This run uses the ASAP7 PDK with modified .lib files. The gates' delay, capacitance and power values were changed, so the results differ from those of the original ASAP7. The other PDK files (.lef, .gds, wire RC) are unchanged.

$ cat config.mk
export PLATFORM = asap7
export DESIGN_NAME = reg_a_write_arbiter
export DESIGN_NICKNAME = d
export VERILOG_FILES = /design/src/rtl/reg_a_write_arbiter.sv
export SDC_FILE = /design/constraint.sdc
export NUM_CORES = 1
export LEC_CHECK = 0
export BC_NLDM_LIB_FILES = /design/modified/asap7sc7p5t_AO_RVT_FF_nldm_211120.lib /design/modified/asap7sc7p5t_INVBUF_RVT_FF_nldm_220122.lib /design/modified/asap7sc7p5t_OA_RVT_FF_nldm_211120.lib /design/modified/asap7sc7p5t_SIMPLE_RVT_FF_nldm_211120.lib /design/modified/asap7sc7p5t_SEQ_RVT_FF_nldm_220123.lib
export CAP_MARGIN = 20
export CORE_ASPECT_RATIO = 0.8
export CORE_MARGIN = 2
export CORE_UTILIZATION = 50
export CORNER = BC
export DETAILED_ROUTE_END_ITERATION = 12
export DONT_BUFFER_PORTS = 1
export PLACE_DENSITY = 0.68
export REMOVE_ABC_BUFFERS = 1
export SETUP_SLACK_MARGIN = 40.0
export SYNTH_ARGS = -nofsm -noshare
export SYNTH_HDL_FRONTEND = slang
export SYNTH_SLANG_ARGS = --single-unit
$ cat constraint.sdc
# times in ps, capacitances in fF
create_clock -name clk -period 227 [get_ports clk]
set_input_delay 11.35 -clock clk [delete_from_list [all_inputs] [get_ports clk]]
set_output_delay 11.35 -clock clk [all_outputs]
set_load 5 [all_outputs]
$ cat src/rtl/reg_a_write_arbiter.sv
// Round-robin write-port arbiter for the 4-bit A register: three requesters,
// registered one-hot grant, bounded ownership via a hold limit.
module reg_a_write_arbiter #(
  parameter int WIDTH    = 4,
  parameter int MAX_HOLD = 4
) (
  input  logic             clk,
  input  logic             reset,
  input  logic [2:0]       req,
  input  logic [WIDTH-1:0] data0,
  input  logic [WIDTH-1:0] data1,
  input  logic [WIDTH-1:0] data2,
  output logic [2:0]       gnt,
  output logic             we,
  output logic [WIDTH-1:0] wdata,
  output logic             busy
);

  localparam logic       S_IDLE   = 1'b0;
  localparam logic       S_GRANT  = 1'b1;
  localparam logic [3:0] HOLD_MAX = 4'(MAX_HOLD);

  logic       state, state_nxt;
  logic [1:0] ptr, ptr_nxt;
  logic [3:0] hold_cnt, hold_nxt;
  logic [2:0] gnt_nxt;
  logic [1:0] owner, owner_inc;
  logic [2:0] others;
  logic       owner_req, hand_over;

  // First set bit of r searching k, k+1, k+2 (mod 3); zero if r is zero.
  function automatic logic [2:0] pick(input logic [2:0] r, input logic [1:0] k);
    logic [2:0] rot, p, sel;
    case (k)
      2'd1:    rot = {r[0], r[2], r[1]};
      2'd2:    rot = {r[1], r[0], r[2]};
      default: rot = r;
    endcase
    p = rot[0] ? 3'b001 : rot[1] ? 3'b010 : rot[2] ? 3'b100 : 3'b000;
    case (k)
      2'd1:    sel = {p[1], p[0], p[2]};
      2'd2:    sel = {p[0], p[2], p[1]};
      default: sel = p;
    endcase
    return sel;
  endfunction

  assign owner     = gnt[1] ? 2'd1 : gnt[2] ? 2'd2 : 2'd0;
  assign owner_inc = (owner == 2'd2) ? 2'd0 : owner + 2'd1;
  assign owner_req = |(gnt & req);
  assign others    = req & ~gnt;
  assign hand_over = !owner_req || (hold_cnt == HOLD_MAX && |others);

  // NOTE: every always_comb output gets a default first so no latch is inferred.
  always_comb begin
    state_nxt = state;
    ptr_nxt   = ptr;
    hold_nxt  = hold_cnt;
    gnt_nxt   = gnt;
    if (state == S_IDLE) begin
      if (|req) begin
        gnt_nxt   = pick(req, ptr);
        state_nxt = S_GRANT;
        hold_nxt  = 4'd1;
      end
    end else if (hand_over) begin
      // Hand over in the same edge so the port never idles while others wait.
      ptr_nxt = owner_inc;
      gnt_nxt = pick(others, owner_inc);
      if (|others) begin
        hold_nxt = 4'd1;
      end else begin
        state_nxt = S_IDLE;
        hold_nxt  = 4'd0;
      end
    end else if (hold_cnt != HOLD_MAX) begin
      hold_nxt = hold_cnt + 4'd1;
    end
  end

  // NOTE: sequential state uses non-blocking assignments only.
  always_ff @(posedge clk or negedge reset) begin
    if (!reset) begin
      state    <= S_IDLE;
      ptr      <= 2'd0;
      hold_cnt <= 4'd0;
      gnt      <= 3'b000;
      busy     <= 1'b0;
    end else begin
      state    <= state_nxt;
      ptr      <= ptr_nxt;
      hold_cnt <= hold_nxt;
      gnt      <= gnt_nxt;
      busy     <= |gnt_nxt;
    end
  end

  // we drops combinationally when the owner releases, so no stray write.
  assign we    = owner_req;
  assign wdata = ({WIDTH{gnt[0]}} & data0) |
                 ({WIDTH{gnt[1]}} & data1) |
                 ({WIDTH{gnt[2]}} & data2);

endmodule

$ cat asap7_excerpts/config.mk
# Some lines of asap7/config.mk
# A value set with ?= is a default, which the design's own settings replace.
export DONT_USE_CELLS          = *x1p*_ASAP7* *xp*_ASAP7*
export DONT_USE_CELLS          += SDF* ICG*
export IO_PLACER_H             ?= M4
export IO_PLACER_V             ?= M5
export PLACE_DENSITY ?= 0.60
export MIN_ROUTING_LAYER       ?= M2
export MIN_CLK_ROUTING_LAYER   ?= M4
export MAX_ROUTING_LAYER       ?= M7
$ cat asap7_excerpts/tech.lef
# Some lines of asap7/lef/asap7_tech_1x_201209.lef
LAYER M1
  TYPE ROUTING ;
  DIRECTION VERTICAL ;
  PITCH 0.036 ;
  WIDTH 0.018 ;
END M1
LAYER M2
  TYPE ROUTING ;
  DIRECTION HORIZONTAL ;
  WIDTH 0.018 ;
  PITCH 0.045 0.036 ;
END M2
LAYER M3
  TYPE ROUTING ;
  DIRECTION VERTICAL ;
  PITCH 0.036 ;
  WIDTH 0.018 ;
END M3
LAYER M4
  TYPE ROUTING ;
  DIRECTION HORIZONTAL ;
  PITCH 0.048 ;
  WIDTH 0.024 ;
END M4
LAYER M5
  TYPE ROUTING ;
  DIRECTION VERTICAL ;
  PITCH 0.048 ;
  WIDTH 0.024 ;
END M5
LAYER M6
  TYPE ROUTING ;
  DIRECTION HORIZONTAL ;
  PITCH 0.064 ;
  WIDTH 0.032 ;
END M6
LAYER M7
  TYPE ROUTING ;
  DIRECTION VERTICAL ;
  PITCH 0.064 ;
  WIDTH 0.032 ;
  TYPE ROUTING ;
  DIRECTION VERTICAL ;
END M7
# Some lines of asap7/lef/asap7sc7p5t_28_R_1x_220121a.lef
SITE asap7sc7p5t
  CLASS CORE ;
  SIZE 0.054 BY 0.270 ;
END asap7sc7p5t
$ cat asap7_excerpts/setRC.tcl
# Some lines of asap7/setRC.tcl
# Resistance in kohm and capacitance in fF, per um of wire. Final timing uses extracted values instead.
set_layer_rc -layer M2 -resistance 4.62311E-02 -capacitance 1.84542E-01
set_layer_rc -layer M3 -resistance 3.63251E-02 -capacitance 1.53955E-01
set_layer_rc -layer M4 -resistance 2.03083E-02 -capacitance 1.89434E-01
set_layer_rc -layer M5 -resistance 1.93005E-02 -capacitance 1.71593E-01
set_layer_rc -layer M6 -resistance 1.18619E-02 -capacitance 1.76146E-01
set_layer_rc -layer M7 -resistance 1.25311E-02 -capacitance 1.47030E-01
set_wire_rc -signal -resistance 3.23151E-02 -capacitance 1.73323E-01
set_wire_rc -clock -resistance 5.13971E-02 -capacitance 1.44549E-01
$ cat asap7_excerpts/modified/cells.lib
/* modified .lib (not the original values) */
/* Excerpt of the modified library that the flow read. Cells: for some kinds of gate, the type with
   the most total area after synthesis (run 1). It also covers part of the worst setup path after
   layout (run 1). Some of that path's arcs have their delay table, with only the index points near
   the path's slews and loads. Of an arc's conditions, only those that set its delay on the path are
   kept. The other tables are samples, cut to their first index points. Units and nominal
   conditions, the same in each file, are given once. Everything else is left out. */
/* /design/modified/asap7sc7p5t_AO_RVT_FF_nldm_211120.lib (modified) */
library (asap7sc7p5t_AO_RVT_FF_nldm_211120) {
  delay_model : table_lookup;
  capacitive_load_unit (1,ff);
  leakage_power_unit : "1pW";
  time_unit : "1ps";
  voltage_unit : "1V";
  nom_voltage : 0.77;
  lu_table_template (delay_template_7x7_x1) {
    variable_1 : input_net_transition;
    variable_2 : total_output_net_capacitance;
  }
  power_lut_template (power_template_7x7_x1) {
    variable_1 : input_transition_time;
    variable_2 : total_output_net_capacitance;
  }
  cell (AO221x2_ASAP7_75t_R) {
    area : 0.16038;
    pin (Y) {
      direction : output;
      function : "(A1 * A2) + (B1 * B2) + (C)";
      max_capacitance : 92.16;
      timing () {
        related_pin : "B2";
        timing_sense : positive_unate;
        timing_type : combinational;
        when : "(A1 * !A2 * B1 * !C)";
        cell_fall (delay_template_7x7_x1) {
          index_1 ("20, 40");
          index_2 ("1.44, 2.88");
          values ( \
            "29.6517, 32.7463", \
            "35.5953, 38.7001" \
          );
        }
      }
    }
    pin (A1) {
      direction : input;
      capacitance : 0.523944;
    }
    pin (A2) {
      direction : input;
      capacitance : 0.489429;
    }
    pin (B1) {
      direction : input;
      capacitance : 0.570629;
    }
    pin (B2) {
      direction : input;
      capacitance : 0.537131;
    }
    pin (C) {
      direction : input;
      capacitance : 0.533998;
    }
  }
  cell (AO222x2_ASAP7_75t_R) {
    area : 0.17496;
    leakage_power () {
      value : 262.484;
    }
    pin (Y) {
      direction : output;
      function : "(A1 * A2) + (B1 * B2) + (C1 * C2)";
      max_capacitance : 92.16;
      internal_power () {
        related_pin : "C2";
        when : "(!A1 * !A2 * !B1 * !B2 * C1)";
        rise_power (power_template_7x7_x1) {
          index_1 ("5, 10");
          index_2 ("1.44, 2.88");
          values ( \
            "0.234736, 0.24339", \
            "0.229781, 0.238282" \
          );
        }
      }
    }
    pin (A1) {
      direction : input;
      capacitance : 0.612009;
    }
    pin (A2) {
      direction : input;
      capacitance : 0.577875;
    }
    pin (B1) {
      direction : input;
      capacitance : 0.608173;
    }
    pin (B2) {
      direction : input;
      capacitance : 0.561761;
    }
    pin (C1) {
      direction : input;
      capacitance : 0.652363;
    }
    pin (C2) {
      direction : input;
      capacitance : 0.609353;
    }
  }
}
/* /design/modified/asap7sc7p5t_INVBUF_RVT_FF_nldm_220122.lib (modified) */
library (asap7sc7p5t_INVBUF_RVT_FF_nldm_211120) {
  lu_table_template (delay_template_7x7_x1) {
    variable_1 : input_net_transition;
    variable_2 : total_output_net_capacitance;
  }
  power_lut_template (power_template_7x7_x1) {
    variable_1 : input_transition_time;
    variable_2 : total_output_net_capacitance;
  }
  cell (BUFx3_ASAP7_75t_R) {
    area : 0.08748;
    pin (Y) {
      direction : output;
      function : "A";
      max_capacitance : 92.16;
      timing () {
        related_pin : "A";
        timing_sense : positive_unate;
        timing_type : combinational;
        cell_rise (delay_template_7x7_x1) {
          index_1 ("10, 20");
          index_2 ("5.76, 11.52");
          values ( \
            "13.4249, 17.4583", \
            "15.4997, 19.5005" \
          );
        }
      }
    }
    pin (A) {
      direction : input;
      capacitance : 0.762864;
    }
  }
  cell (BUFx6f_ASAP7_75t_R) {
    area : 0.1458;
    leakage_power () {
      value : 318.335;
    }
    pin (Y) {
      direction : output;
      function : "A";
      max_capacitance : 184.32;
    }
    pin (A) {
      direction : input;
      capacitance : 1.46648;
    }
  }
  cell (INVx1_ASAP7_75t_R) {
    area : 0.04374;
    leakage_power () {
      value : 39.7918;
    }
    pin (Y) {
      direction : output;
      function : "!A";
      max_capacitance : 46.08;
      timing () {
        related_pin : "A";
        timing_sense : negative_unate;
        timing_type : combinational;
        cell_rise (delay_template_7x7_x1) {
          index_1 ("5, 10, 20");
          index_2 ("0.72, 1.44, 2.88");
          values ( \
            "4.53029, 6.25288, 9.62597", \
            "5.8195, 7.71972, 11.0776", \
            "7.64398, 10.168, 14.1454" \
          );
        }
      }
      internal_power () {
        related_pin : "A";
        rise_power (power_template_7x7_x1) {
          index_1 ("5, 10");
          index_2 ("0.72, 1.44, 2.88");
          values ( \
            "0.121769, 0.125411, 0.128399", \
            "0.117243, 0.119434, 0.121653" \
          );
        }
      }
    }
    pin (A) {
      direction : input;
      capacitance : 0.902505;
    }
  }
}
/* /design/modified/asap7sc7p5t_OA_RVT_FF_nldm_211120.lib (modified) */
library (asap7sc7p5t_OA_RVT_FF_nldm_211120) {
  lu_table_template (delay_template_7x7_x1) {
    variable_1 : input_net_transition;
    variable_2 : total_output_net_capacitance;
  }
  cell (OA21x2_ASAP7_75t_R) {
    area : 0.10206;
    leakage_power () {
      value : 240.338;
    }
    pin (Y) {
      direction : output;
      function : "(A1 * B) + (A2 * B)";
      max_capacitance : 92.16;
    }
    pin (A1) {
      direction : input;
      capacitance : 0.958453;
    }
    pin (A2) {
      direction : input;
      capacitance : 1.00516;
    }
    pin (B) {
      direction : input;
      capacitance : 0.986298;
    }
  }
  cell (OA222x2_ASAP7_75t_R) {
    area : 0.17496;
    pin (Y) {
      direction : output;
      function : "(A1 * B1 * C1) + (A1 * B1 * C2) + (A1 * B2 * C1) + (A1 * B2 * C2) + (A2 * B1 * C1) + (A2 * B1 * C2) + (A2 * B2 * C1) + (A2 * B2 * C2)";
      max_capacitance : 92.16;
      timing () {
        related_pin : "C1";
        timing_sense : positive_unate;
        timing_type : combinational;
        when : "(!A1 * A2 * !B1 * B2 * !C2)";
        cell_rise (delay_template_7x7_x1) {
          index_1 ("10, 20, 40");
          index_2 ("5.76, 11.52");
          values ( \
            "35.9696, 45.0267", \
            "37.3632, 46.4053", \
            "39.7904, 48.824" \
          );
        }
      }
    }
    pin (A1) {
      direction : input;
      capacitance : 1.01191;
    }
    pin (A2) {
      direction : input;
      capacitance : 0.94451;
    }
    pin (B1) {
      direction : input;
      capacitance : 0.942598;
    }
    pin (B2) {
      direction : input;
      capacitance : 0.871999;
    }
    pin (C1) {
      direction : input;
      capacitance : 0.948039;
    }
    pin (C2) {
      direction : input;
      capacitance : 0.896286;
    }
  }
}
/* /design/modified/asap7sc7p5t_SIMPLE_RVT_FF_nldm_211120.lib (modified) */
library (asap7sc7p5t_SIMPLE_RVT_FF_nldm_250407) {
  lu_table_template (delay_template_7x7) {
    variable_1 : input_net_transition;
    variable_2 : total_output_net_capacitance;
  }
  cell (AND2x2_ASAP7_75t_R) {
    area : 0.08748;
    cell_leakage_power : 195.574;
    leakage_power () {
      value : 195.574;
    }
    pin (Y) {
      direction : output;
      function : "(A * B)";
      max_capacitance : 92.16;
      timing () {
        related_pin : "A";
        timing_sense : positive_unate;
        timing_type : combinational;
        cell_rise (delay_template_7x7) {
          index_1 ("5, 10");
          index_2 ("1.44, 2.88, 5.76");
          values ( \
            "12.3142, 14.4228, 18.0601", \
            "13.1362, 15.2427, 18.8752" \
          );
        }
      }
    }
    pin (A) {
      direction : input;
      capacitance : 0.639046;
    }
    pin (B) {
      direction : input;
      capacitance : 0.652022;
    }
  }
  cell (NAND2x1_ASAP7_75t_R) {
    area : 0.08748;
    cell_leakage_power : 86.1669;
    leakage_power () {
      value : 86.1669;
    }
    pin (Y) {
      direction : output;
      function : "(!A) + (!B)";
      max_capacitance : 46.08;
      timing () {
        related_pin : "A";
        timing_sense : negative_unate;
        timing_type : combinational;
        cell_rise (delay_template_7x7) {
          index_1 ("5, 10, 20");
          index_2 ("0.72, 1.44");
          values ( \
            "7.36719, 9.26934", \
            "8.92428, 10.8378", \
            "11.6796, 13.9564" \
          );
        }
      }
    }
    pin (A) {
      direction : input;
      capacitance : 1.07898;
    }
    pin (B) {
      direction : input;
      capacitance : 1.08055;
    }
  }
  cell (NOR2x1_ASAP7_75t_R) {
    area : 0.08748;
    cell_leakage_power : 96.7918;
    leakage_power () {
      value : 96.7918;
    }
    pin (Y) {
      direction : output;
      function : "(!A * !B)";
      max_capacitance : 46.08;
    }
    pin (A) {
      direction : input;
      capacitance : 1.5579;
    }
    pin (B) {
      direction : input;
      capacitance : 1.57899;
    }
  }
  cell (NOR2x2_ASAP7_75t_R) {
    area : 0.1458;
    pin (Y) {
      direction : output;
      function : "(!A * !B)";
      max_capacitance : 92.16;
      timing () {
        related_pin : "A";
        timing_sense : negative_unate;
        timing_type : combinational;
        cell_fall (delay_template_7x7) {
          index_1 ("40, 80");
          index_2 ("5.76, 11.52");
          values ( \
            "24.883, 34.1893", \
            "32.4395, 44.6437" \
          );
        }
      }
    }
    pin (A) {
      direction : input;
      capacitance : 3.01488;
    }
    pin (B) {
      direction : input;
      capacitance : 3.18401;
    }
  }
  cell (OR3x1_ASAP7_75t_R) {
    area : 0.08748;
    cell_leakage_power : 110.666;
    leakage_power () {
      value : 110.666;
    }
    pin (Y) {
      direction : output;
      function : "(A) + (B) + (C)";
      max_capacitance : 46.08;
    }
    pin (A) {
      direction : input;
      capacitance : 0.817119;
    }
    pin (B) {
      direction : input;
      capacitance : 0.766484;
    }
    pin (C) {
      direction : input;
      capacitance : 0.807835;
    }
  }
  cell (OR4x1_ASAP7_75t_R) {
    area : 0.10206;
    pin (Y) {
      direction : output;
      function : "(A) + (B) + (C) + (D)";
      max_capacitance : 46.08;
      timing () {
        related_pin : "B";
        timing_sense : positive_unate;
        timing_type : combinational;
        cell_fall (delay_template_7x7) {
          index_1 ("5, 10, 20");
          index_2 ("0.72, 1.44, 2.88");
          values ( \
            "18.0405, 20.2317, 23.805", \
            "18.7612, 20.9466, 24.5193", \
            "20.3879, 22.5678, 26.1423" \
          );
        }
      }
    }
    pin (A) {
      direction : input;
      capacitance : 0.821163;
    }
    pin (B) {
      direction : input;
      capacitance : 0.767056;
    }
    pin (C) {
      direction : input;
      capacitance : 0.765418;
    }
    pin (D) {
      direction : input;
      capacitance : 0.788054;
    }
  }
  cell (TIEHIx1_ASAP7_75t_R) {
    area : 0.04374;
    cell_leakage_power : 1.55672;
    leakage_power () {
      value : 1.55672;
    }
    pin (H) {
      direction : output;
      function : "1";
    }
  }
  cell (XNOR2x2_ASAP7_75t_R) {
    area : 0.16038;
    cell_leakage_power : 233.091;
    leakage_power () {
      value : 233.091;
    }
    pin (Y) {
      direction : output;
      function : "(A * B) + (!A * !B)";
      max_capacitance : 92.16;
      timing () {
        related_pin : "A";
        timing_sense : non_unate;
        timing_type : combinational;
        cell_rise (delay_template_7x7) {
          index_1 ("5, 10, 20");
          index_2 ("1.44, 2.88");
          values ( \
            "21.9794, 24.3829", \
            "23.2041, 25.6133", \
            "25.3477, 27.7538" \
          );
        }
      }
    }
    pin (A) {
      direction : input;
      capacitance : 1.34198;
    }
    pin (B) {
      direction : input;
      capacitance : 1.25778;
    }
  }
}
/* /design/modified/asap7sc7p5t_SEQ_RVT_FF_nldm_220123.lib (modified) */
library (asap7sc7p5t_SEQ_RVT_FF_nldm_220123) {
  lu_table_template (delay_template_7x7) {
    variable_1 : input_net_transition;
    variable_2 : total_output_net_capacitance;
  }
  power_lut_template (passive_power_template_7x1) {
    variable_1 : input_transition_time;
  }
  cell (DFFASRHQNx1_ASAP7_75t_R) {
    area : 0.37908;
    leakage_power () {
      value : 226.898;
    }
    pin (QN) {
      direction : output;
      function : "IQN";
      max_capacitance : 46.08;
      timing () {
        related_pin : "CLK";
        timing_sense : non_unate;
        timing_type : rising_edge;
        cell_rise (delay_template_7x7) {
          index_1 ("10, 20, 40");
          index_2 ("0.72, 1.44, 2.88");
          values ( \
            "32.6902, 35.7008, 40.6584", \
            "34.9918, 38.0028, 42.9599", \
            "38.3412, 41.3405, 46.299" \
          );
        }
      }
    }
    pin (CLK) {
      direction : input;
      capacitance : 0.573593;
      internal_power () {
        when : "(!D * !RESETN * !SETN * !QN)";
        rise_power (passive_power_template_7x1) {
          index_1 ("5, 10, 20");
          values ( \
            "0.22746, 0.224169, 0.220981" \
          );
        }
      }
    }
    pin (D) {
      direction : input;
      capacitance : 0.710709;
    }
    pin (RESETN) {
      direction : input;
      capacitance : 0.915316;
    }
    pin (SETN) {
      direction : input;
      capacitance : 1.32748;
    }
    ff (IQN,IQNN) {
      clear : "!SETN";
      clocked_on : "CLK";
      next_state : "!D";
      preset : "!RESETN";
    }
  }
}
Results with the modified .lib:
Word level (Yosys, flattened, before mapping). Index checks and enable logic that the tools add are counted.

Word-level logic and storage cells: 62. Input port bits: 17. Output and inout bits: 9. Register bits after elaboration: 11.

Multiplexer cells: 29. Reductions and logical operators: 10. Bitwise logic cells: 8. Equality and inequality tests: 8. Add/subtract/negate cells: 2.

Operators by type and width (number): two-way mux 3 bit (13); case mux 3 bit (2 select lines) (4); two-way mux 4 bit (4); bitwise AND 4 bit (3); OR reduction 3 bit (4); OR 4 bit (2); bitwise AND 3 bit (2); equality test 2 bit, second input constant (3); two-way mux 2 bit (3); two-way mux 1 bit (5); adder 4 x 1 -> 4 bit, second input constant (1); equality test 2 x 1 -> 1 bit, second input constant (2); equality test 4 x 3 -> 1 bit, second input constant (1); != test 4 x 3 -> 1 bit, second input constant (1); AND reduction 2 bit (2); != test 3 x 1 -> 1 bit, second input constant (1); inverter 3 bit (1); adder 2 x 1 -> 2 bit, second input constant (1); nonzero test 2 bit (1); logical AND 1 bit (1); zero test 1 bit (1); logical OR 1 bit (1).

Longest topological paths before layout. Gate-level depths: netlist (run 1).

Depth in word-level cells: 15. Mapped depth: 7.

Worst setup path before layout (run 1). Ideal clock, no wire load.

Path kind: register to register. Start: register gnt[1]. End: register busy. Slack: 42.2 ps. Cell stages (with the launch flop): 7. Library setup time: 4.7 ps. Data arrival time: 180.1 ps. Data required time: 222.3 ps. Clock period less this slack: 184.8 ps. Buffers on the path: 1. Cell sequence: DFFASRHQNx1 > BUFx6f > AO222x2 > AND5x2 > OA21x2 > AO221x2 > OR4x1.

Longest elaborated chain between the ends: 14.

Ends and longest elaborated chain: start, declared (RTL line 13) `output logic [2:0] gnt,`; start signal, assigned (RTL line 93) `gnt <= gnt_nxt;`; two-way mux 2 bit (RTL line 48) `assign owner = gnt[1] ? 2'd1 : gnt[2] ? 2'd2 : 2'd0;`; adder 2 x 1 -> 2 bit or equality test 2 bit (tied branches) (RTL line 49) `assign owner_inc = (owner == 2'd2) ? 2'd0 : owner + 2'd1;`; two-way mux 2 bit (RTL line 49); equality test 2 bit or equality test 2 x 1 -> 1 bit (tied branches) (RTL line 34, 40); case mux 3 bit (2 select lines) (RTL line 34) `case (k)`; two-way mux 3 bit (RTL line 66) `end else if (hand_over) begin`; two-way mux 3 bit (RTL line 60) `if (state == S_IDLE) begin`; two-way mux 3 bit (3 in series) (RTL line 39) `p = rot[0] ? 3'b001 : rot[1] ? 3'b010 : rot[2] ? 3'b100 : 3'b000;`; case mux 3 bit (2 select lines) (RTL line 40) `case (k)`; two-way mux 3 bit (RTL line 66); two-way mux 3 bit * (RTL line 60); named net gnt_nxt[1] (RTL line 26) `logic [2:0] gnt_nxt;`; OR reduction 3 bit * (RTL line 94) `busy <= |gnt_nxt;`; end signal, assigned (RTL line 94); end, declared (RTL line 16) `output logic busy`.

The timed path passes the listed nets; every way through them passes the cells marked *. The select of a mux whose other input is x is not followed. A chain may end at the register's enable or synchronous reset.

Worst setup path after layout (run 1).
Start: register gnt[0]. End: register busy.

Longest elaborated chain between the ends: 12.

Ends and longest elaborated chain: inverter 3 bit (RTL line 51) `assign others = req & ~gnt;`; bitwise AND 3 bit (RTL line 51); case mux 3 bit (2 select lines) (RTL line 34); two-way mux 3 bit (RTL line 66); two-way mux 3 bit (RTL line 60); two-way mux 3 bit (3 in series) (RTL line 39); case mux 3 bit (2 select lines) (RTL line 40); two-way mux 3 bit * (RTL line 66); two-way mux 3 bit * (RTL line 60); named net gnt_nxt[1] (RTL line 26); OR reduction 3 bit * (RTL line 94).

Marked as above.

Use of the excerpt's cells after synthesis (run 1).
Cells by type: DFFASRHQNx1 (number 11, area 4.170 µm²); AO222x2 (number 5, area 0.875 µm²); INVx1 (number 17, area 0.744 µm²); OA21x2 (number 6, area 0.612 µm²); OR3x1 (number 7, area 0.612 µm²); NOR2x1 (number 6, area 0.525 µm²); BUFx6f (number 3, area 0.437 µm²); OR4x1 (number 4, area 0.408 µm²); AND2x2 (number 4, area 0.350 µm²); NAND2x1 (number 3, area 0.262 µm²); OA222x2 (number 1, area 0.175 µm²); AO221x2 (number 1, area 0.160 µm²); XNOR2x2 (number 1, area 0.160 µm²); NOR2x2 (number 1, area 0.146 µm²); BUFx3 (number 1, area 0.087 µm²); TIEHIx1 (number 1, area 0.044 µm²); types not in the excerpt (14) (number 27, area 3.164 µm²); all cells (number 99, area 12.932 µm²).

Cell delays on the worst setup path of the routed design (run 1). Extracted parasitics: loads include the wires, and delays are computed at the effective capacitance, not at the whole load.

Path kind: register to register. Clock arrival at the launching flip-flop: 22.2 ps.

Arcs: DFFASRHQNx1 (timing arc CLK to QN, edges rise to rise, input wire delay 0.0 ps, input transition 11.9 ps, fanout 2, output load 1.80 fF, cell delay 37.3 ps); BUFx3 (timing arc A to Y, edges rise to rise, input wire delay 0.2 ps, input transition 17.8 ps, fanout 5, output load 6.39 fF, cell delay 15.2 ps); OA222x2 (timing arc C1 to Y, edges rise to rise, input wire delay 0.7 ps, input transition 12.8 ps, fanout 8, output load 11.50 fF, cell delay 44.9 ps); NOR2x2 (timing arc A to Y, edges rise to fall, input wire delay 0.8 ps, input transition 43.9 ps, fanout 5, output load 6.19 fF, cell delay 26.1 ps); AO221x2 (timing arc B2 to Y, edges fall to fall, input wire delay 0.7 ps, input transition 31.5 ps, fanout 2, output load 1.64 fF, cell delay 33.5 ps); OR4x1 (timing arc B to Y, edges fall to fall, input wire delay 0.1 ps, input transition 11.6 ps, fanout 1, output load 0.76 fF, cell delay 19.1 ps).

Data arrival time: 200.8 ps. Data required time: 246.0 ps. Slack: 45.2 ps.

Results with the modified .lib:
==> out/results.ini, run 1 <==
[pwr]
p_per_area_mw_per_mm2 = 33000
pwr-share-clk_pct = 9.7
fin_total_pwr_mw = 0.472
sw_frac_of_total_pct = 57.5
switching_power_mw = 0.272
power_frac_comb_pct = 68.0
sequentialPowerShare_pct = 22.3
p_int_mw = 0.200
ir_drop_mv = 11.5
leakage_nw = 11.3

[detailed_routing]
num_vias = 1000
vias_per_cell = 6.94
wl_um = 296
drc = 0
wl_per_cell_um = 2.06
firstDrtPassIters = 4
ant_nets = 0
first_iter_violations = 58

[sta]
relSlewSlack_pct = 83.5
drv_slew = 0
fin_ws_ps = 45.2
period_needed_ps = 182
clock.fmax_mhz = 5500
worstMarginPinSlew_ps = 52.8
fin_worst_skew_ps = 1.35
period_share_pct = 80.1
tns_ps = 0
timing.final.hold_violations = 0
rsz0062_at_grt = false
setup_viol = 0

[global_routing]
grt_pass1_vias = 916
grt_util_all_layers_pct = 4.61
grt_pass1_wl_um = 476
overflow = 0
grt_max_degree = 14

[logic_synthesis]
syn_area_per_cell_um2 = 0.131
yosysTopAreaCellShare_pct = 32.2
ys_seq_area_share_pct = 32.2
synth_ff_type = DFFASRHQNx1
yosysUniqueCellTypes = 30
synth_area_leaders = DFFASRHQNx1, AO222x2, INVx1, OA21x2, OR3x1
ys_ff_latch = 11
synth_cells = 99
async_reset_ff_share_pct = 100
yosysTopAreaCell = DFFASRHQNx1
syn_area_um2 = 12.9
ys_warn_count = 1

[clocking]
post-cts-setup-buffers = 0
htree_levels = 1
cts_buffers = 3
cts_hold_buf = 3
clk_latency_ps = 22
clockBufferDepth = 2
ctsRootBufferMaster = BUFx2
clkTransAtPathRegs_ps = 12
cts_tree = built
cts_resized = 0
clock_sinks = 11

[floorplanning]
die_h_um = 8.55
die_w_um = 9.69
dieArea_um2 = 82.8
ios = 26
core_area_um2 = 24.3
initial_core_util_pct = 53.3
std_cell_rows = 16

[worst_setup_path]
cp_max_fo = 8
crit_path_top_delay_cell = OA222x2
r2r_slack_ps = 45
crit_family = compound AO/OA/AOI/OAI gates
rr_worst_depth = 5
crit_arrival_ps = 201
path_buf_inv = 1
setup.worst_path.class = reg2reg
cp.required_ps = 246
path_cells = BUFx3, OA222x2, NOR2x2, AO221x2, OR4x1
end_kind = flop
r2r-start = gnt[0]$_DFF_PN0_
slowest_delay_ps = 45
startpoint_type = flop
r2r_end = busy$_DFF_PN0_

[final_layout]
nets = 130
num_antenna_cells = 0
syn2layout_area_growth_pct = 10.6
post_route_cells_drive_above_1_share_pct = 33.9
final_cell_mix = INVx1, DFFASRHQNx1, TIEHIx1
final_common_cell = INVx1

[hold_path]
hold_path_class = in2async

[placement]
preCtsSetupSlack_ps = 46.4
gp_congestion = 0.503
place_hpwl_um = 248
numPortBuffers = 0

[status]
status = completed

[run]
maxCapViolCount = 0

power groups by stage:
stage | clock network [mW] | logic [mW] | registers (mW)
2_1_floorplan | 0 | 0.261 | 0.122
3_3_place_gp | 0 | 0.318 | 0.106
3_5_place_dp | 0 | 0.319 | 0.107
4_1_cts | 0.0462 | 0.322 | 0.105
5_1_grt | 0.0483 | 0.334 | 0.108
6_report | 0.0457 | 0.321 | 0.105
per-layer routing:
| metal | routed length [um] | track usage [%] | vias up |
|---|---|---|---|
| M6 | 0 | 0 | 0 |
| M5 | 16 | 1.87 | 0 |
| M4 | 35 | 1.51 | 28 |
| M2 | 99 | 10.1 | 517 |
| M7 | 0 | 0 | - |
| M1 | - | - | 372 |
| M3 | 144 | 8.95 | 83 |
worst max path at each step:
stage	startpoint	end	slack (ps)	cells after the start
detailed placement	gnt[0]$_DFF_PN0_	busy$_DFF_PN0_	46	5
floorplan	state$_DFF_PN0_	busy$_DFF_PN0_	31	5
finish	gnt[0]$_DFF_PN0_	busy$_DFF_PN0_	45	5
global route	gnt[0]$_DFF_PN0_	busy$_DFF_PN0_	40	5
global placement	gnt[0]$_DFF_PN0_	busy$_DFF_PN0_	49	5
CTS	gnt[0]$_DFF_PN0_	busy$_DFF_PN0_	45	5
kinds of logic (layout without fill, tap and decap cells):
| kind of cell | Yosys count | in the layout | share of synthesized area (%) |
|---|---|---|---|
| AND/OR/NAND/NOR | 34 | 34 | 27.1 |
| AO/OA/AOI/OAI | 27 | 27 | 26.7 |
| buffers and inverters | 25 | 28 | 12.4 |
| flip-flops | 11 | 11 | 32.2 |
| other | 1 | 11 | 0.338 |
| XOR/XNOR | 1 | 1 | 1.24 |
layout make-up:
class,instances,area [um^2]
inverters,17,0.744
fillers,144,9.96
clock buffers,4,0.292
flip-flops and latches,11,4.17
repair buffers,7,0.569
multi-input cells,62,7.12
tie cells,11,0.481
well taps,32,0.933
through the flow:
step,hold WS [ps],util (%),cell area [um^2],cells
detailed placement,-2.41,56.9,13.8,137
CTS,4.68,59.0,14.3,144
finish,4.70,59.0,14.3,144
global route,5.25,59.0,14.3,144
floorplan,-3.02,-,12.5,101
global placement,-2.40,56.9,13.8,137
registers in the layout, summed over array words and instances, names as in the netlist:
| name | count |
|---|---|
| hold_cnt | 4 |
| gnt | 3 |
| ptr | 2 |
| busy | 1 |
| state | 1 |
synthesized netlist by cell type, types with 2 or more instances:
cell         count
AO32x1           3
BUFx2            3
BUFx6f           3
OR2x2            3
AND2x2           4
OR3x1            7
OR4x1            4
OA211x2          3
OA21x2           6
AND4x1           2
DFFASRHQNx1     11
OAI21x1          2
NAND2x1          3
NOR3x1           2
INVx1           17
AO21x1           3
NOR2x1           6
AO222x2          5
worst register-to-register path, delay by kind of cell, from the launching register on:
family	cells	stage delay [ps]
buffers and inverters	1	15
AOI/OAI and AO/OA	2	80
and+or+nand+nor	2	46
DFF	1	37
(Power assumes the default switching activity.)
==> run 2: changes to the inputs <==
Settings changed: PLACE_DENSITY 0.68 to 0.7.
Clock period 227 ps to 145 ps, I/O delays scaled along.
Results with the modified .lib:
==> run 2 against run 1 <==
- global-route usage up 0.55 points
- via count up 13%
- fmax up 9.9%
- total power up 98%
- critical path type unchanged
- non-clock buffer count up 25
- the run now ends with setup timing unresolved
- register-to-register slack worse by 66 ps
- first-iteration DRC count down 41%
- combinational power up 120%
- critical endpoint unchanged
- die area unchanged
- routed wire length up 12%
- count of clock-buffer cells in the layout down 1
- final cell count up 17%
==> out/results.ini, run 2 (synthesis results as in run 1) <==
[status]
status = finished, violations left
violations = setup timing

[sta]
fin_worst_skew_ps = 1.56
timing.final.hold_violations = 0
drv_slew = 0
period_needed_ps = 165
clock.fmax_mhz = 6050
relSlewSlack_pct = 89.1
fin_ws_ps = -20.3
setup_viol = 11
period_share_pct = 114
worstMarginPinSlew_ps = 35.0
rsz0062_at_grt = true
timing.hold.ws_ps = 3.34

[clocking]
cts_tree = built
clockBufferDepth = 2
ctsRootBufferMaster = BUFx2
clock_sinks = 11
clkTransAtPathRegs_ps = 14
clk_latency_ps = 24
htree_levels = 1
cts_buffers = 3

[detailed_routing]
first_iter_violations = 34
ant_nets = 0
num_vias = 1132
drc = 0
wl_um = 332
vias_per_cell = 6.70
firstDrtPassIters = 3
wl_per_cell_um = 1.96

[global_routing]
grt_util_all_layers_pct = 5.16
grt_pass1_wl_um = 535
grt_max_degree = 14
overflow = 0
grt_pass1_vias = 1068

[pwr]
fin_total_pwr_mw = 0.936
power_frac_comb_pct = 76.2
sequentialPowerShare_pct = 16.1
switching_power_mw = 0.495
p_int_mw = 0.441
ir_drop_mv = 21.3
pwr-share-clk_pct = 7.7
p_per_area_mw_per_mm2 = 55100
sw_frac_of_total_pct = 52.9
leakage_nw = 14.8

[floorplanning]
initial_core_util_pct = 53.3
std_cell_rows = 16
ios = 26
die_w_um = 9.69
core_area_um2 = 24.3
die_h_um = 8.55
dieArea_um2 = 82.8

[final_layout]
nets = 155
post_route_cells_drive_above_1_share_pct = 48.9
reg.largest.list = hold_cnt: 4 flops, gnt: 3 flops, ptr: 2 flops
largest_register_ffs = 4
syn2layout_area_growth_pct = 31.5
final_cell_mix = BUFx3, INVx1, DFFASRHQNx1, TIEHIx1
num_antenna_cells = 0
final_common_cell = BUFx3
regMostFlops = hold_cnt

[placement]
numPortBuffers = 0
place_hpwl_um = 269
gp_congestion = 0.527

[worst_setup_path]
crit_path_top_delay_cell = DFFASRHQNx1
crit_arrival_ps = 186
rr_worst_depth = 5
crit_family = compound AO/OA/AOI/OAI gates
path_cells = AO222x2, AND5x2, OA21x2, AO221x2, OR4x1
cp.required_ps = 166
cp.depth = 5
cp_max_fo = 4
startpoint = gnt[1]$_DFF_PN0_
startpoint_type = flop
r2r-start = gnt[1]$_DFF_PN0_
slowest_delay_ps = 38
setup.worst_path.class = reg2reg
path_buf_inv = 0
end_kind = flop

[hold_path]
min_from = req[1]
min_path_cells = 3
hold_path_class = in2reg

[run]
maxCapViolCount = 0

==> run 2: final cells by class <==
type,count,area [um^2]
multi-input cells,62,7.12
clock inverters,1,0.0583
well taps,32,0.933
repair buffers,32,3.15
clock buffers,3,0.219
flip-flops and latches,11,4.17
inverters,17,0.875
fillers,130,7.26
tie cells,11,0.481
==> run 2: final timing paths <==
kind / to / slack (ps)
worst min-delay path: gnt[2]$_DFF_PN0_ / 3
worst max register to register: busy$_DFF_PN0_ / -20
min in group asynchronous: gnt[1]$_DFF_PN0_ / 8
worst min register to register: hold_cnt[2]$_DFFE_PN0P_ / 52
worst max-delay path: busy$_DFF_PN0_ / -20
max in group asynchronous: hold_cnt[3]$_DFFE_PN0P_ / 126
==> run 2: per-stage QoR <==
step                setup slack, ps  setup TNS (ps)  utilization [%]  cells  instance area [um^2]
floorplan                     -50.5            -279                -    101                  12.5
global placement              -21.7            -133             63.8    155                  15.5
detailed placement            -24.7            -151             63.8    155                  15.5
CTS                           -19.0            -154             68.3    166                  16.6
global route                  -22.6            -195             70.1    169                  17.0
finish                        -20.3            -170             70.1    169                  17.0
==> run 2: what timing repair did <==
action	in CTS	in global routing
hold buffers	4	0
resized for setup	12	7
endpoints found under the hold margin	11	0
pin swaps	12	4
endpoints found under the setup margin	18	18
setup buffers	3	3
==> run 2: routing by layer <==
metal	track usage, %	up-vias	wire, um
M5	2.28	0	18
M2	10.5	598	109
M7	0	-	0
M6	0	0	0
M3	10.2	86	163
M4	2.22	26	39
M1	-	422	-
==> run 2: tightest hold or removal path: stages <==
cell,delay (ps)
OR3x1,8
AOI21x1,9
OR2x2,13
==> run 2: power by group through the flow <==
stage / clock network, mW / registers, mW / logic (mW)
finish: 0.0723 / 0.150 / 0.714
global route: 0.0771 / 0.153 / 0.734
CTS: 0.0731 / 0.150 / 0.673
detailed placement: 0 / 0.152 / 0.620
global placement: 0 / 0.151 / 0.612
floorplan: 0 / 0.191 / 0.409
==> run 3: changes to the inputs <==
--- a/constraint.sdc
+++ b/constraint.sdc
@@ -4,2 +4,2 @@
 set_output_delay 7.25 -clock clk [all_outputs]
-set_load 5 [all_outputs]
+set_load 0.5 [all_outputs]
Results with the modified .lib:
==> run 3 against run 2 <==
- the run still ends with setup timing unresolved
- clock skew barely moved
- routed wire length shrank 3.6%
- critical path depth grew 1
- combinational power fell by 13%
- global-route usage is 0.25 points lower
- register-to-register slack about the same
- via count is 0.88% lower
- worst setup slack gained 0.55 ps
- flip-flop and latch count stayed put
- core utilization decreased by 0.48 points
- fmax is 0.33% higher
- critical path type unchanged
- critical endpoint is now gnt[2]$_DFF_PN0_
- largest cell class unchanged
==> out/results.ini, run 3 (synthesis results as in run 1) <==
[clocking]
clkTransAtPathRegs_ps = 12
htree_levels = 1
clock_sinks = 11
clockBufferDepth = 2
cts_tree = built
ctsRootBufferMaster = BUFx2
clk_latency_ps = 23
cts_buffers = 3

[placement]
dp.cells = 154
numPortBuffers = 0
gp_congestion = 0.533
place_hpwl_um = 259

[final_layout]
final_common_cell = BUFx3
finish.utilization_pct = 69.6
nets = 154
post_route_cells_drive_above_1_share_pct = 48.5
syn2layout_area_growth_pct = 30.6
regMostFlops = hold_cnt
num_antenna_cells = 0
stdcell_count = 168
reg.largest.list = hold_cnt: 4 flops, gnt: 3 flops, ptr: 2 flops
final_cell_mix = BUFx3, INVx1, DFFASRHQNx1, TIEHIx1, BUFx2
largest_register_ffs = 4

[sta]
period_needed_ps = 165
fin_worst_skew_ps = 1.60
worstMarginPinSlew_ps = 30.7
setup_viol = 11
tns_ps = -129
period_share_pct = 114
clock.fmax_mhz = 6070
rsz0062_at_grt = true
drv_slew = 0
relSlewSlack_pct = 90.4
fin_ws_ps = -19.8
timing.final.hold_violations = 0

[floorplanning]
std_cell_rows = 16
die_w_um = 9.69
ios = 26
core_area_um2 = 24.3
die_h_um = 8.55
initial_core_util_pct = 53.3
dieArea_um2 = 82.8

[detailed_routing]
wl_m3_um = 151
drc = 0
firstDrtPassIters = 3
first_iter_violations = 31
wl_um = 320
wl_m2_um = 100
ant_nets = 0
vias_per_cell = 6.68
num_vias = 1122
wl_m4_um = 40
wl_per_cell_um = 1.90

[pwr]
fin_total_pwr_mw = 0.840
leakage_nw = 14.8
ir_drop_mv = 18.4
p_per_area_mw_per_mm2 = 49700

[global_routing]
m3_usage_pct = 9.57
grt_util_all_layers_pct = 4.92
gr-usage-m2_pct = 9.68
grt-busiest-layer = M2
grt_pass1_wl_um = 506
grt_pass1_vias = 1059
grt_util_m4_pct = 2.27
overflow = 0
grt_max_degree = 14

[status]
status = finished, violations left
violations = setup timing

[worst_setup_path]
cp_max_fo = 4
cp.required_ps = 158
startpoint_type = flop
end_kind = flop
setup.worst_path.class = reg2reg
crit_arrival_ps = 177

[run]
maxCapViolCount = 0

[hold_path]
hold_path_class = in2reg

==> run 3: cell types whose count changed in the layout (fill, tap and decap cells not counted) <==
cell	delta
INVx4	+2
INVx2	-2
INVx5	-1
BUFx2	+1
BUFx6f	-1
==> run 3: layout make-up <==
class,instances,area [um^2]
Clock buffer,4,0.292
Tie cell,11,0.481
Sequential cell,11,4.17
Tap cell,32,0.933
Inverter,17,0.889
Multi-Input combinational cell,62,7.12
Fill cell,121,7.38
Timing Repair Buffer,31,3.00
==> run 3: final timing paths <==
kind | startpoint | to | slack, ps | cells past startpoint
worst min register to register | hold_cnt[2]$_DFFE_PN0P_ | hold_cnt[2]$_DFFE_PN0P_ | 53 | 2
worst max register to register | gnt[1]$_DFF_PN0_ | gnt[2]$_DFF_PN0_ | -20 | 6
worst min-delay path | req[1] | gnt[2]$_DFF_PN0_ | 4 | 3
max in group asynchronous | reset | ptr[0]$_DFFE_PN0P_ | 125 | 4
worst max-delay path | gnt[1]$_DFF_PN0_ | gnt[2]$_DFF_PN0_ | -20 | 6
min in group asynchronous | reset | hold_cnt[1]$_DFFE_PN0P_ | 8 | 4
==> run 3: what timing repair did <==
action,CTS,global route
hold buffers,4,0
endpoints found under the setup margin,15,18
resized for setup,11,8
setup buffers,6,0
pin swaps,12,1
hold endpoints to repair,11,0
==> run 3: worst max-delay path, stage by stage, from the launching register on <==
cell	delay (ps)
DFFASRHQNx1	38
AO222x2	37
AND5x2	20
BUFx3	13
OR4x1	23
OAI21x1	9
OR2x2	13
==> run 3: per-stage QoR <==
| stage | hold WS [ps] | area [um^2] | worst slack [ps] |
|---|---|---|---|
| after floorplan | -7.12 | 12.5 | -50.5 |
| after global placement | -6.63 | 15.3 | -21.5 |
| after detailed placement | -6.75 | 15.3 | -24.6 |
| after CTS | 3.67 | 16.7 | -19.1 |
| after global routing | 3.51 | 16.9 | -22.7 |
| final | 4.24 | 16.9 | -19.8 |
==> run 3: per-layer routing <==
metal  part of all wire (%)  vias to the layer above
M1                        -                      420
M2                       31                      585
M3                       47                       89
M4                       13                       28
M5                      8.4                        0
M6                        0                        0
M7                        0                        -
==> run 3: power by group <==
| group | internal, mW | switching [mW] | total, mW |
|---|---|---|---|
| logic | 0.295 | 0.325 | 0.620 |
| clock network | 0.0305 | 0.0409 | 0.0715 |
| registers | 0.115 | 0.0334 | 0.148 |
| total | 0.441 | 0.399 | 0.840 |
